===== config.mk =====
export PLATFORM = ihp-sg13g2
export DESIGN_NAME = sdram_refresh_executor
export DESIGN_NICKNAME = d
export VERILOG_FILES = /design/src/rtl/sdram_pkg.sv /design/src/rtl/sdram_wait_timer.sv /design/src/rtl/sdram_refresh_executor.sv
export SDC_FILE = /design/constraint.sdc
export NUM_CORES = 1
export LEC_CHECK = 0
export BUFFER_PORTS_ARGS = -buffer_cell sg13g2_buf_4
export CORE_AREA = 22 22 85 88
export CTS_BUF_LIST = sg13g2_buf_4 sg13g2_buf_8 sg13g2_buf_16
export DETAILED_ROUTE_END_ITERATION = 8
export DIE_AREA = 0 0 107 110
export PLACE_DENSITY = 0.52
export SKIP_CTS_REPAIR_TIMING = 1
export SLEW_MARGIN = 40
export SYNTH_ARGS = -nofsm -noshare
export SYNTH_HDL_FRONTEND = slang
export SYNTH_SLANG_ARGS = --single-unit

===== constraint.sdc =====
create_clock -name clock -period 2 [get_ports clock]
set_input_delay 0.2 -clock clock [delete_from_list [all_inputs] [get_ports clock]]
set_output_delay 0.2 -clock clock [all_outputs]
set_load 0.01 [all_outputs]

===== src/rtl/sdram_pkg.sv =====
// sdram_pkg: SDRAM command encodings, refresh executor states and the ns-to-cycle helper.
package sdram_pkg;

    // Command pins {cs_n, ras_n, cas_n, we_n}.
    typedef enum logic [3:0] {
        CMD_MRS          = 4'b0000,
        CMD_AUTO_REFRESH = 4'b0001,
        CMD_PRECHARGE    = 4'b0010,
        CMD_ACTIVE       = 4'b0011,
        CMD_WRITE        = 4'b0100,
        CMD_READ         = 4'b0101,
        CMD_NOP          = 4'b0111
    } sdram_cmd_t;

    typedef enum logic [2:0] {
        ST_IDLE,
        ST_ARB,
        ST_PRECHARGE,
        ST_WAIT_RP,
        ST_REFRESH,
        ST_WAIT_RFC,
        ST_DONE
    } refresh_state_t;

    // Rounds up to whole clock cycles; never returns less than one cycle.
    function automatic int ns_to_cycles(input int ns, input int mhz);
        int c;
        c = (ns * mhz + 999) / 1000;
        return c < 1 ? 1 : c;
    endfunction

endpackage


===== src/rtl/sdram_wait_timer.sv =====
// sdram_wait_timer: loadable down-counter with a done flag, shared by the tRP and tRFC waits.
// Ports: clock, reset (async, active-high), load/load_value restart the count,
//        done is high while the count is zero.
module sdram_wait_timer #(
    parameter int WIDTH = 3
) (
    input  logic             clock,
    input  logic             reset,
    input  logic             load,
    input  logic [WIDTH-1:0] load_value,
    output logic             done
);

    logic [WIDTH-1:0] count;

    always_ff @(posedge clock or posedge reset)
        if (reset)
            count <= '0;
        else if (load)
            count <= load_value;
        else if (count != '0)
            count <= count - 1'b1;

    assign done = count == '0;

endmodule


===== src/rtl/sdram_refresh_executor.sv =====
// sdram_refresh_executor: answers refresh requests by issuing PRECHARGE ALL then AUTO REFRESH bursts.
// Ports: clock, reset (async, active-high), init_done, refresh_request/refresh_response handshake,
//        bus_request/bus_grant command-bus arbitration, sdram_command {cs_n,ras_n,cas_n,we_n},
//        sdram_a10, busy. Optional build macro REFRESH_STATS_EN adds refresh_done_count and
//        grant_wait_max.
module sdram_refresh_executor
    import sdram_pkg::*;
#(
    parameter int CLOCK_FREQUENCY_MHZ = 100,
    parameter int T_RP_NS             = 20,
    parameter int T_RFC_NS            = 66,
    parameter int REFRESH_BURST       = 1
) (
    input  logic        clock,
    input  logic        reset,
    input  logic        init_done,
    input  logic        refresh_request,
    output logic        refresh_response,
    output logic        bus_request,
    input  logic        bus_grant,
    output logic [3:0]  sdram_command,
    output logic        sdram_a10,
    output logic        busy
`ifdef REFRESH_STATS_EN
    ,
    output logic [15:0] refresh_done_count,
    output logic [15:0] grant_wait_max
`endif
);

    localparam int T_RP_CYCLES  = ns_to_cycles(T_RP_NS, CLOCK_FREQUENCY_MHZ);
    localparam int T_RFC_CYCLES = ns_to_cycles(T_RFC_NS, CLOCK_FREQUENCY_MHZ);
    localparam int WW = $clog2((T_RP_CYCLES > T_RFC_CYCLES ? T_RP_CYCLES : T_RFC_CYCLES) + 1);
    localparam int BW = $clog2(REFRESH_BURST + 1);
    // A wait state lasts T-1 cycles and exits once the timer reads zero, so it is loaded with T-2.
    localparam int RP_LOAD  = T_RP_CYCLES > 1 ? T_RP_CYCLES - 2 : 0;
    localparam int RFC_LOAD = T_RFC_CYCLES > 1 ? T_RFC_CYCLES - 2 : 0;

    refresh_state_t  state, state_next, after_refresh;
    logic [BW-1:0]   burst_count;
    logic            wait_load, wait_done;
    logic [WW-1:0]   wait_value;

    always_comb begin
        after_refresh = burst_count < BW'(REFRESH_BURST) ? ST_REFRESH : ST_DONE;
        state_next    = state;
        case (state)
            ST_IDLE:      state_next = refresh_request && init_done ? ST_ARB : ST_IDLE;
            ST_ARB:       state_next = bus_grant ? ST_PRECHARGE : !refresh_request ? ST_IDLE : ST_ARB;
            ST_PRECHARGE: state_next = T_RP_CYCLES > 1 ? ST_WAIT_RP : ST_REFRESH;
            ST_WAIT_RP:   state_next = wait_done ? ST_REFRESH : ST_WAIT_RP;
            ST_REFRESH:   state_next = T_RFC_CYCLES > 1 ? ST_WAIT_RFC : after_refresh;
            ST_WAIT_RFC:  state_next = wait_done ? after_refresh : ST_WAIT_RFC;
            ST_DONE:      state_next = refresh_request ? ST_DONE : ST_IDLE;
            default:      state_next = ST_IDLE;
        endcase
    end

    assign wait_load  = state_next != state && (state_next == ST_WAIT_RP || state_next == ST_WAIT_RFC);
    assign wait_value = state_next == ST_WAIT_RP ? WW'(RP_LOAD) : WW'(RFC_LOAD);

    sdram_wait_timer #(.WIDTH(WW)) u_wait_timer (
        .clock      (clock),
        .reset      (reset),
        .load       (wait_load),
        .load_value (wait_value),
        .done       (wait_done)
    );

    // Outputs are registered from the next state so each command lines up with its state.
    always_ff @(posedge clock or posedge reset)
        if (reset) begin
            state            <= ST_IDLE;
            burst_count      <= '0;
            refresh_response <= 1'b0;
            bus_request      <= 1'b0;
            sdram_command    <= CMD_NOP;
            sdram_a10        <= 1'b0;
            busy             <= 1'b0;
        end else begin
            state            <= state_next;
            burst_count      <= state_next == ST_IDLE ? '0 :
                                state_next == ST_REFRESH ? burst_count + 1'b1 : burst_count;
            refresh_response <= state_next == ST_DONE;
            bus_request      <= state_next inside {ST_ARB, ST_PRECHARGE, ST_WAIT_RP, ST_REFRESH, ST_WAIT_RFC};
            sdram_command    <= state_next == ST_PRECHARGE ? CMD_PRECHARGE :
                                state_next == ST_REFRESH ? CMD_AUTO_REFRESH : CMD_NOP;
            sdram_a10        <= state_next == ST_PRECHARGE;
            busy             <= state_next != ST_IDLE;
        end

`ifdef REFRESH_STATS_EN
    logic [15:0] arb_cycles, arb_next;

    // Running count of ARB cycles for the current arbitration, saturating.
    assign arb_next = state != ST_ARB ? 16'd1 : &arb_cycles ? arb_cycles : arb_cycles + 16'd1;

    always_ff @(posedge clock or posedge reset)
        if (reset) begin
            arb_cycles         <= '0;
            refresh_done_count <= '0;
            grant_wait_max     <= '0;
        end else begin
            if (state_next == ST_DONE && state != ST_DONE)
                refresh_done_count <= refresh_done_count + 16'd1;
            if (state_next == ST_ARB) begin
                arb_cycles <= arb_next;
                if (arb_next > grant_wait_max)
                    grant_wait_max <= arb_next;
            end
        end
`endif

endmodule


; ---- Yosys cells after proc, flatten, opt, wreduce, memory -nomap -nowiden
; Cells that the tools add are included.
[word_totals]
elab_cells = 50
reg_bits = 14
in_bits = 5
[classes]
eq_ne = 13
muxes = 15
reduce_logical = 11
order_cmp = 1
add_sub_neg = 2
[op_table]
columns = cell, count
row1 = two-way mux 3 bit, 7
row2 = case mux 3 bit (7 select lines), 1
row3 = == test 3 bit (second input constant), 6
row4 = == test 3 x 2 -> 1 bit (second input constant), 4
row5 = zero test 3 bit, 3
row6 = == test 3 x 1 -> 1 bit (second input constant), 2
row7 = two-way mux 2 bit, 3
row8 = nonzero test 3 bit, 2
row9 = nonzero test 5 bit, 1
row10 = two-way mux 1 bit, 4
row11 = nonzero test 2 bit, 2
row12 = inequality test 3 bit, 1
row13 = subtractor 3 x 1 -> 3 bit (second input constant), 1
row14 = logical AND 1 bit, 2
row15 = adder 1 bit (second input constant), 1
row16 = logical OR 1 bit, 1
row17 = less-than comparator 1 bit (second input constant), 1

; ---- Depth between registers and ports, before layout
; Gate-level depths: netlist of run 1.
[depth]
word_depth = 8
mapped_depth = 5
depth_no_buf = 5

; ---- By module
; A second synthesis of run 1 with hierarchy kept.
[unflattened]
hier_cells = 72
hier_area_um2 = 1233.6
[modules_own_cells]
columns = mod, n_inst, cells_per_inst, area_per_inst_um2
row1 = sdram_refresh_executor, 1, 56, 963.3
row2 = sdram_wait_timer, 1, 16, 270.3

; ---- Least setup slack after synthesis of run 1
; Ideal clock, no wire load.
[synth_timing]
path_kind = flip-flop to flip-flop
startpoint = reg state[0]
endpoint = reg burst_count
required_ns = 1.878
path_stages_with_launch = 6
arrival_time_ns = 0.955
setup_ns = 0.122
path_buffers = 0
setup_slack_ns = 0.923
cell_sequence = dfrbpq_1 -> nor2b_2 -> a21o_1 -> nand4_1 -> or2_1 -> mux2_1
[synth_between]
elab_chain_len = 4
elab_cells_between_ends = 12
[synth_lines]
columns = item, line
row1 = "start, declared", sdram_refresh_executor.sv:39  ; refresh_state_t state, state_next, after_refresh;
row2 = "start signal, assigned", sdram_refresh_executor.sv:81  ; state <= state_next;
row3 = == test 3 bit (tied with other cells), sdram_refresh_executor.sv:47  ; case (state)
row4 = case mux 3 bit (7 select lines) *, sdram_refresh_executor.sv:47
row5 = net state_next[1], sdram_refresh_executor.sv:39
row6 = == test 3 bit or zero test 3 bit (tied branches), "sdram_refresh_executor.sv:83, sdram_refresh_executor.sv:82"
row7 = nonzero test 2 bit (no source line) or two-way mux 1 bit (tied branches), --
row8 = "end signal, assigned", sdram_refresh_executor.sv:82  ; burst_count <= state_next == ST_IDLE ? '0 :
row9 = "end, declared", sdram_refresh_executor.sv:40  ; logic [BW-1:0] burst_count;
; The timed path passes the listed nets; every way through them passes the cells marked *.
; A chain may end at the register's enable or synchronous reset.

; ---- Worst setup path after layout of run 1
; Same ends and word-level chain as after synthesis.

==> flow_summary.json, run 1 <==
{
  "clockBufferDepth": 2,
  "metal2_length_microns": 870,
  "cts_buffers": 3,
  "grt_pass1_vias": 491,
  "fin_cells": 79,
  "routed_via_density": 5.65,
  "avgSynthCellArea_sq_um": 17.7,
  "cp-start-kind": "flop",
  "syn_nets": 70,
  "seq_area_frac_synth": 0.596,
  "core.rowCount": 17,
  "period_needed_ps": 1210,
  "drv_fanout": 0,
  "synth_area_sq_mm": 0.00115,
  "synth_cell_types": 21,
  "wl_metal4_microns": 0,
  "fmax_ghz": 0.824,
  "status": "finished, final reports clean",
  "dieArea_sq_mm": 0.0118,
  "dieHeight_microns": 110,
  "worstPathMaxFanout": 8,
  "setup_tns_ps": 0,
  "slew_headroom": 0.901,
  "finalHoldViolCount": 0,
  "place_hpwl_mm": 1.39,
  "area_delta_synth_final_pct": 17.7,
  "drc_errors": 0,
  "power.density_mw_per_mm2": 741,
  "io_pins": 13,
  "p_leak_nw": 174,
  "htreeDepth": 1,
  "cap_violations": 0,
  "ys_ff_latch": 14,
  "fill_cells": 266,
  "n_tap_cell": 0,
  "cts.sinks": 14,
  "setup_viol": 0,
  "cts_tree": "done",
  "dpl.cell_count": 76,
  "crit_arrival_ps": 1280,
  "io_buffers": 11,
  "finalNetCount": 86,
  "netlist_instances": 65,
  "dp_slack_ps": 790,
  "grt_start_max_net_pins": 9,
  "final_cell_mix": "dfrbpq_1 (14), buf_4 (14), inv_1 (11)",
  "slew_violations": 0,
  "synth_top_area_frac": 0.596,
  "rsz0062_at_grt": "false",
  "tightest_slew_ps": 248,
  "fin_ws_ps": 787,
  "ir_worst_vdd_mv": 1.85,
  "drt_wl_total_mm": 1.77,
  "final.setup_skew_ps": 2.58,
  "antenna_found_initial": 0,
  "synthTopCellsByArea": "dfrbpq_1 (60%), inv_1 (5.2%), nand4_1 (3.8%)",
  "clk_latency_ps": 170,
  "place.gp.congestion": 0.485,
  "ys_warn_count": 1,
  "worstPathRequired_ps": 2060,
  "coreArea_sq_mm": 0.00404,
  "wl_metal3_microns": 902,
  "regArea_sq_um": 686,
  "antenna_cells": 0,
  "worstRegToRegCells": 5,
  "cp-end-kind": "flop",
  "via_count": 446,
  "whs_path_depth": 3,
  "cts_root_buf": "buf_4",
  "grt_pass1_wl_mm": 2.92,
  "min_period_over_period": 0.607,
  "yosys.area.top_type": "dfrbpq_1",
  "hold_class": "in2reg",
  "grt_use_total": 0.0233,
  "drive_above_1_share": 0.228,
  "postRouteAntennaNets": 0,
  "firstDrtPassIters": 2,
  "initial_utilization": 0.285,
  "first_iter_violations": 19,
  "multi_input_area_sq_um": 390,
  "critical_path_class": "reg2reg",
  "fin_util": 0.335,
  "cts.clk_slew.worst_paths_ps": 50,
  "die-width_microns": 107,
  "gr-total-overflow": 0,
  "wl_per_cell_microns": 22.4
}
worst max-delay path: stages (launching register included):
cell and delay, ps:
dfrbpq_1 260, nor2b_2 180, a21o_1 130, nand4_1 240
or2_1 170, mux2_1 110
routing by layer:
layer / part of all wire / vias to the layer above / GRT usage
Metal5: 0 / - / 0
Metal4: 0 / 0 / 0
Metal3: 0.51 / 0 / 0.0404
Metal2: 0.49 / 194 / 0.0539
Metal1: - / 252 / -
cell families after synthesis:
family | Yosys count | synth area share
simple gates | 25 | 0.211
compound gates | 11 | 0.0962
flops | 14 | 0.596
mux | 2 | 0.0315
buf+inv | 12 | 0.0584
other cells | 1 | 0.00631
flip-flops by register name, indices dropped and copies added, names as in the netlist:
register,cells
burst_count,1
bus_request,1
busy,1
refresh_response,1
sdram_a10,1
sdram_command,3
state,3
u_wait_timer.count,3
area by class of cell:
cell class              count  share of cell area
flip-flops and latches     14               0.507
inverters                  11              0.0442
clock buffers               3              0.0322
tie cells                   1             0.00536
repair buffers             12               0.123
multi-input cells          38               0.288
final timing paths:
kind	from	end	slack, ps
setup reg to reg	state[0]$_DFF_PP0_	burst_count$_DFFE_PP0P_	790
setup / recovery	state[0]$_DFF_PP0_	burst_count$_DFFE_PP0P_	790
max in group asynchronous	reset	state[1]$_DFF_PP0_	1340
hold / removal	bus_grant	sdram_a10$_DFF_PP0_	240
hold reg to reg	u_wait_timer.count[2]$_DFFE_PP0P_	u_wait_timer.count[1]$_DFFE_PP0P_	340
min in group asynchronous	reset	u_wait_timer.count[1]$_DFFE_PP0P_	360
synth_stat cells (all sizes together):
cell and n:
nand4 4, and3 2, tielo 1, nand2b 2
nor2b 3, a22oi 2, dfrbpq 14, o21ai 4
nand3 1, nor2 4, nand2 4, mux2 2
or2 4, buf 1, a21o 2, inv 11
nor3 1, a21oi 3
report_power, final:
group / switching, mW / internal, mW
Clock: 0.0550 / 0.0554
Sequential: 0.0540 / 0.532
Combinational: 0.146 / 0.159
metrics by stage:
step	power (mW)	hold WS [ps]	instance area, sq um
4_1_cts	1.01	238	1350
3_3_place_gp	0.899	318	1310
5_1_grt	1.06	260	1350
3_5_place_dp	0.899	325	1310
6_report	1.00	241	1350
2_1_floorplan	0.787	294	1150
(Power assumes the default switching activity.)
==> run 2, diff against run 1 <==
--- a/config.mk
+++ b/config.mk
@@ -10,7 +10,7 @@
 export CTS_BUF_LIST = sg13g2_buf_4 sg13g2_buf_8 sg13g2_buf_16
 export DETAILED_ROUTE_END_ITERATION = 8
 export DIE_AREA = 0 0 107 110
-export PLACE_DENSITY = 0.52
+export PLACE_DENSITY = 0.54
 export SKIP_CTS_REPAIR_TIMING = 1
 export SLEW_MARGIN = 40
 export SYNTH_ARGS = -nofsm -noshare
==> constraint.sdc (replaced) <==
create_clock -name clock -period 1 [get_ports clock]
set_input_delay 0.1 -clock clock [delete_from_list [all_inputs] [get_ports clock]]
set_output_delay 0.1 -clock clock [all_outputs]
set_load 0.01 [all_outputs]
==> flow_summary.json, run 2 (synthesis results as in run 1) <==
{
  "io_pins": 13,
  "crit_arrival_ps": 1120,
  "critPathSlowestCell": "nand4_1",
  "reg2reg_slack_ps": -60,
  "slew_violations": 0,
  "final_cell_mix": "buf_1 (21), buf_4 (14), inv_1 (12), dfrbpq_1 (12)",
  "coreArea_sq_mm": 0.00404,
  "postRouteAntennaNets": 0,
  "cts_buffers": 3,
  "r2r-start": "state[0]$_DFF_PP0_",
  "drv_fanout": 0,
  "crit_buf_inv": 0,
  "status": "finished, violations left",
  "p_comb_frac": 0.375,
  "worstPathCellList": "nor2b_2 > a21o_1 > nand4_1 > or2_1 > mux2_1",
  "clk_latency_ps": 170,
  "core.rowCount": 17,
  "fill_cells": 272,
  "first_iter_violations": 12,
  "p_switching_mw": 0.570,
  "cp-start-kind": "flop",
  "via_count": 533,
  "p_seq_frac": 0.523,
  "die-width_microns": 107,
  "fin_ws_ps": -61.9,
  "antenna_found_initial": 0,
  "drt_wl_total_mm": 2.00,
  "critical_path_class": "reg2reg",
  "drc_errors": 0,
  "cap_violations": 0,
  "n_tap_cell": 0,
  "cts_root_buf": "buf_4",
  "regArea_sq_um": 689,
  "cp_top_family": "simple AND/OR/NAND/NOR gates",
  "hold_class": "in2reg",
  "grt_use_total": 0.0257,
  "worstPathRequired_ps": 1060,
  "fin_util": 0.383,
  "gr-total-overflow": 0,
  "cts_tree": "done",
  "worst_hold_slack_ps": 152,
  "layout_commonest_cell": "buf_1",
  "power.density_mw_per_mm2": 1410,
  "routed_via_density": 5.23,
  "violations": "setup timing",
  "antenna_cells": 0,
  "hp-start": "bus_grant",
  "ir_worst_vdd_mv": 6.31,
  "cts.clk_slew.worst_paths_ps": 50,
  "tightest_slew_ps": 243,
  "holdPathEnd": "sdram_command[0]$_DFF_PP1_",
  "final.setup_skew_ps": 1.19,
  "drive_above_1_share": 0.225,
  "intPower_mw": 1.62,
  "worstReg2RegEnd": "burst_count$_DFFE_PP0P_",
  "place_area_sq_mm": 0.00146,
  "htreeDepth": 1,
  "rsz0062_at_grt": "true",
  "io_buffers": 11,
  "dieHeight_microns": 110,
  "area_delta_synth_final_pct": 34.4,
  "period_needed_ps": 1060,
  "cp-startpoint": "state[0]$_DFF_PP0_",
  "initial_utilization": 0.285,
  "worstPathMaxFanout": 5,
  "clockBufferDepth": 2,
  "finalHoldViolCount": 0,
  "dieArea_sq_mm": 0.0118,
  "dpl.cell_count": 94,
  "sw_frac_of_total": 0.261,
  "fmax_ghz": 0.942,
  "min_period_over_period": 1.06,
  "setup_viol": 5,
  "cp-end-kind": "flop",
  "place.gp.congestion": 0.453,
  "grt_pass1_wl_mm": 3.23,
  "slowest_delay_ps": 240,
  "whs_path_depth": 3,
  "place_hpwl_mm": 1.61,
  "pwr-share-clk": 0.103,
  "worstRegToRegCells": 5,
  "multi_input_area_sq_um": 396,
  "firstDrtPassIters": 2,
  "grt_pass1_vias": 536,
  "final_area_sq_mm": 0.00155,
  "top_regs": "sdram_command: 3 flops, state: 3 flops, u_wait_timer.count: 3 flops",
  "slew_headroom": 0.903,
  "grt_start_max_net_pins": 9,
  "finalNetCount": 108,
  "fin_cells": 102,
  "cts.sinks": 14,
  "p_leak_nw": 161,
  "wl_per_cell_microns": 19.6
}
[run 2: changes by cell type in the layout (fill, tap and decap cells not counted), sizes merged]
cell	delta
buf	+22
inv	+1
[run 2: routing by layer]
layer | vias to the layer above | wire length (microns) | global-route usage
Metal5 | - | 0 | 0
Metal4 | 0 | 0 | 0
Metal3 | 0 | 682 | 0.0363
Metal2 | 234 | 1320 | 0.0703
Metal1 | 299 | - | -
[run 2: layout make-up]
cell class                 count  share of cell area
clock buffer                   3              0.0282
inverter                      11              0.0387
multi-input combinational     38               0.256
clock inverter                 1             0.00352
tie                            1             0.00469
timing repair buffer          34               0.223
sequential                    14               0.446
[run 2: power by group through the flow]
| stage | registers [mW] | logic [mW] | clock network [mW] |
|---|---|---|---|
| detailed placement | 1.15 | 0.782 | 0 |
| floorplan | 1.17 | 0.407 | 0 |
| CTS | 1.14 | 0.789 | 0.230 |
| global placement | 1.15 | 0.781 | 0 |
| finish | 1.14 | 0.819 | 0.224 |
| global route | 1.16 | 0.908 | 0.246 |
[run 2: through the flow]
step	TNS, ps	setup WS, ps	power (mW)
final	-183	-61.9	2.19
after global routing	-532	-130	2.32
after CTS	-207	-69.7	2.16
after detailed placement	-132	-51.1	1.93
after global placement	-164	-49.7	1.93
after floorplan	-8.02	-8.02	1.58
[run 2: worst max path at each step]
stage	slack (ps)	endpoint	cells past startpoint
after floorplan	-8	burst_count$_DFFE_PP0P_	5
after global placement	-50	burst_count$_DFFE_PP0P_	5
after detailed placement	-50	burst_count$_DFFE_PP0P_	5
after CTS	-70	burst_count$_DFFE_PP0P_	5
after global routing	-130	burst_count$_DFFE_PP0P_	5
final	-60	burst_count$_DFFE_PP0P_	5
[run 2: worst register-to-register path: stages, from the launching register on]
cell and delay (ps):
dfrbpq_2 200, nor2b_2 120, a21o_1 110, nand4_1 240, or2_1 170, mux2_1 110
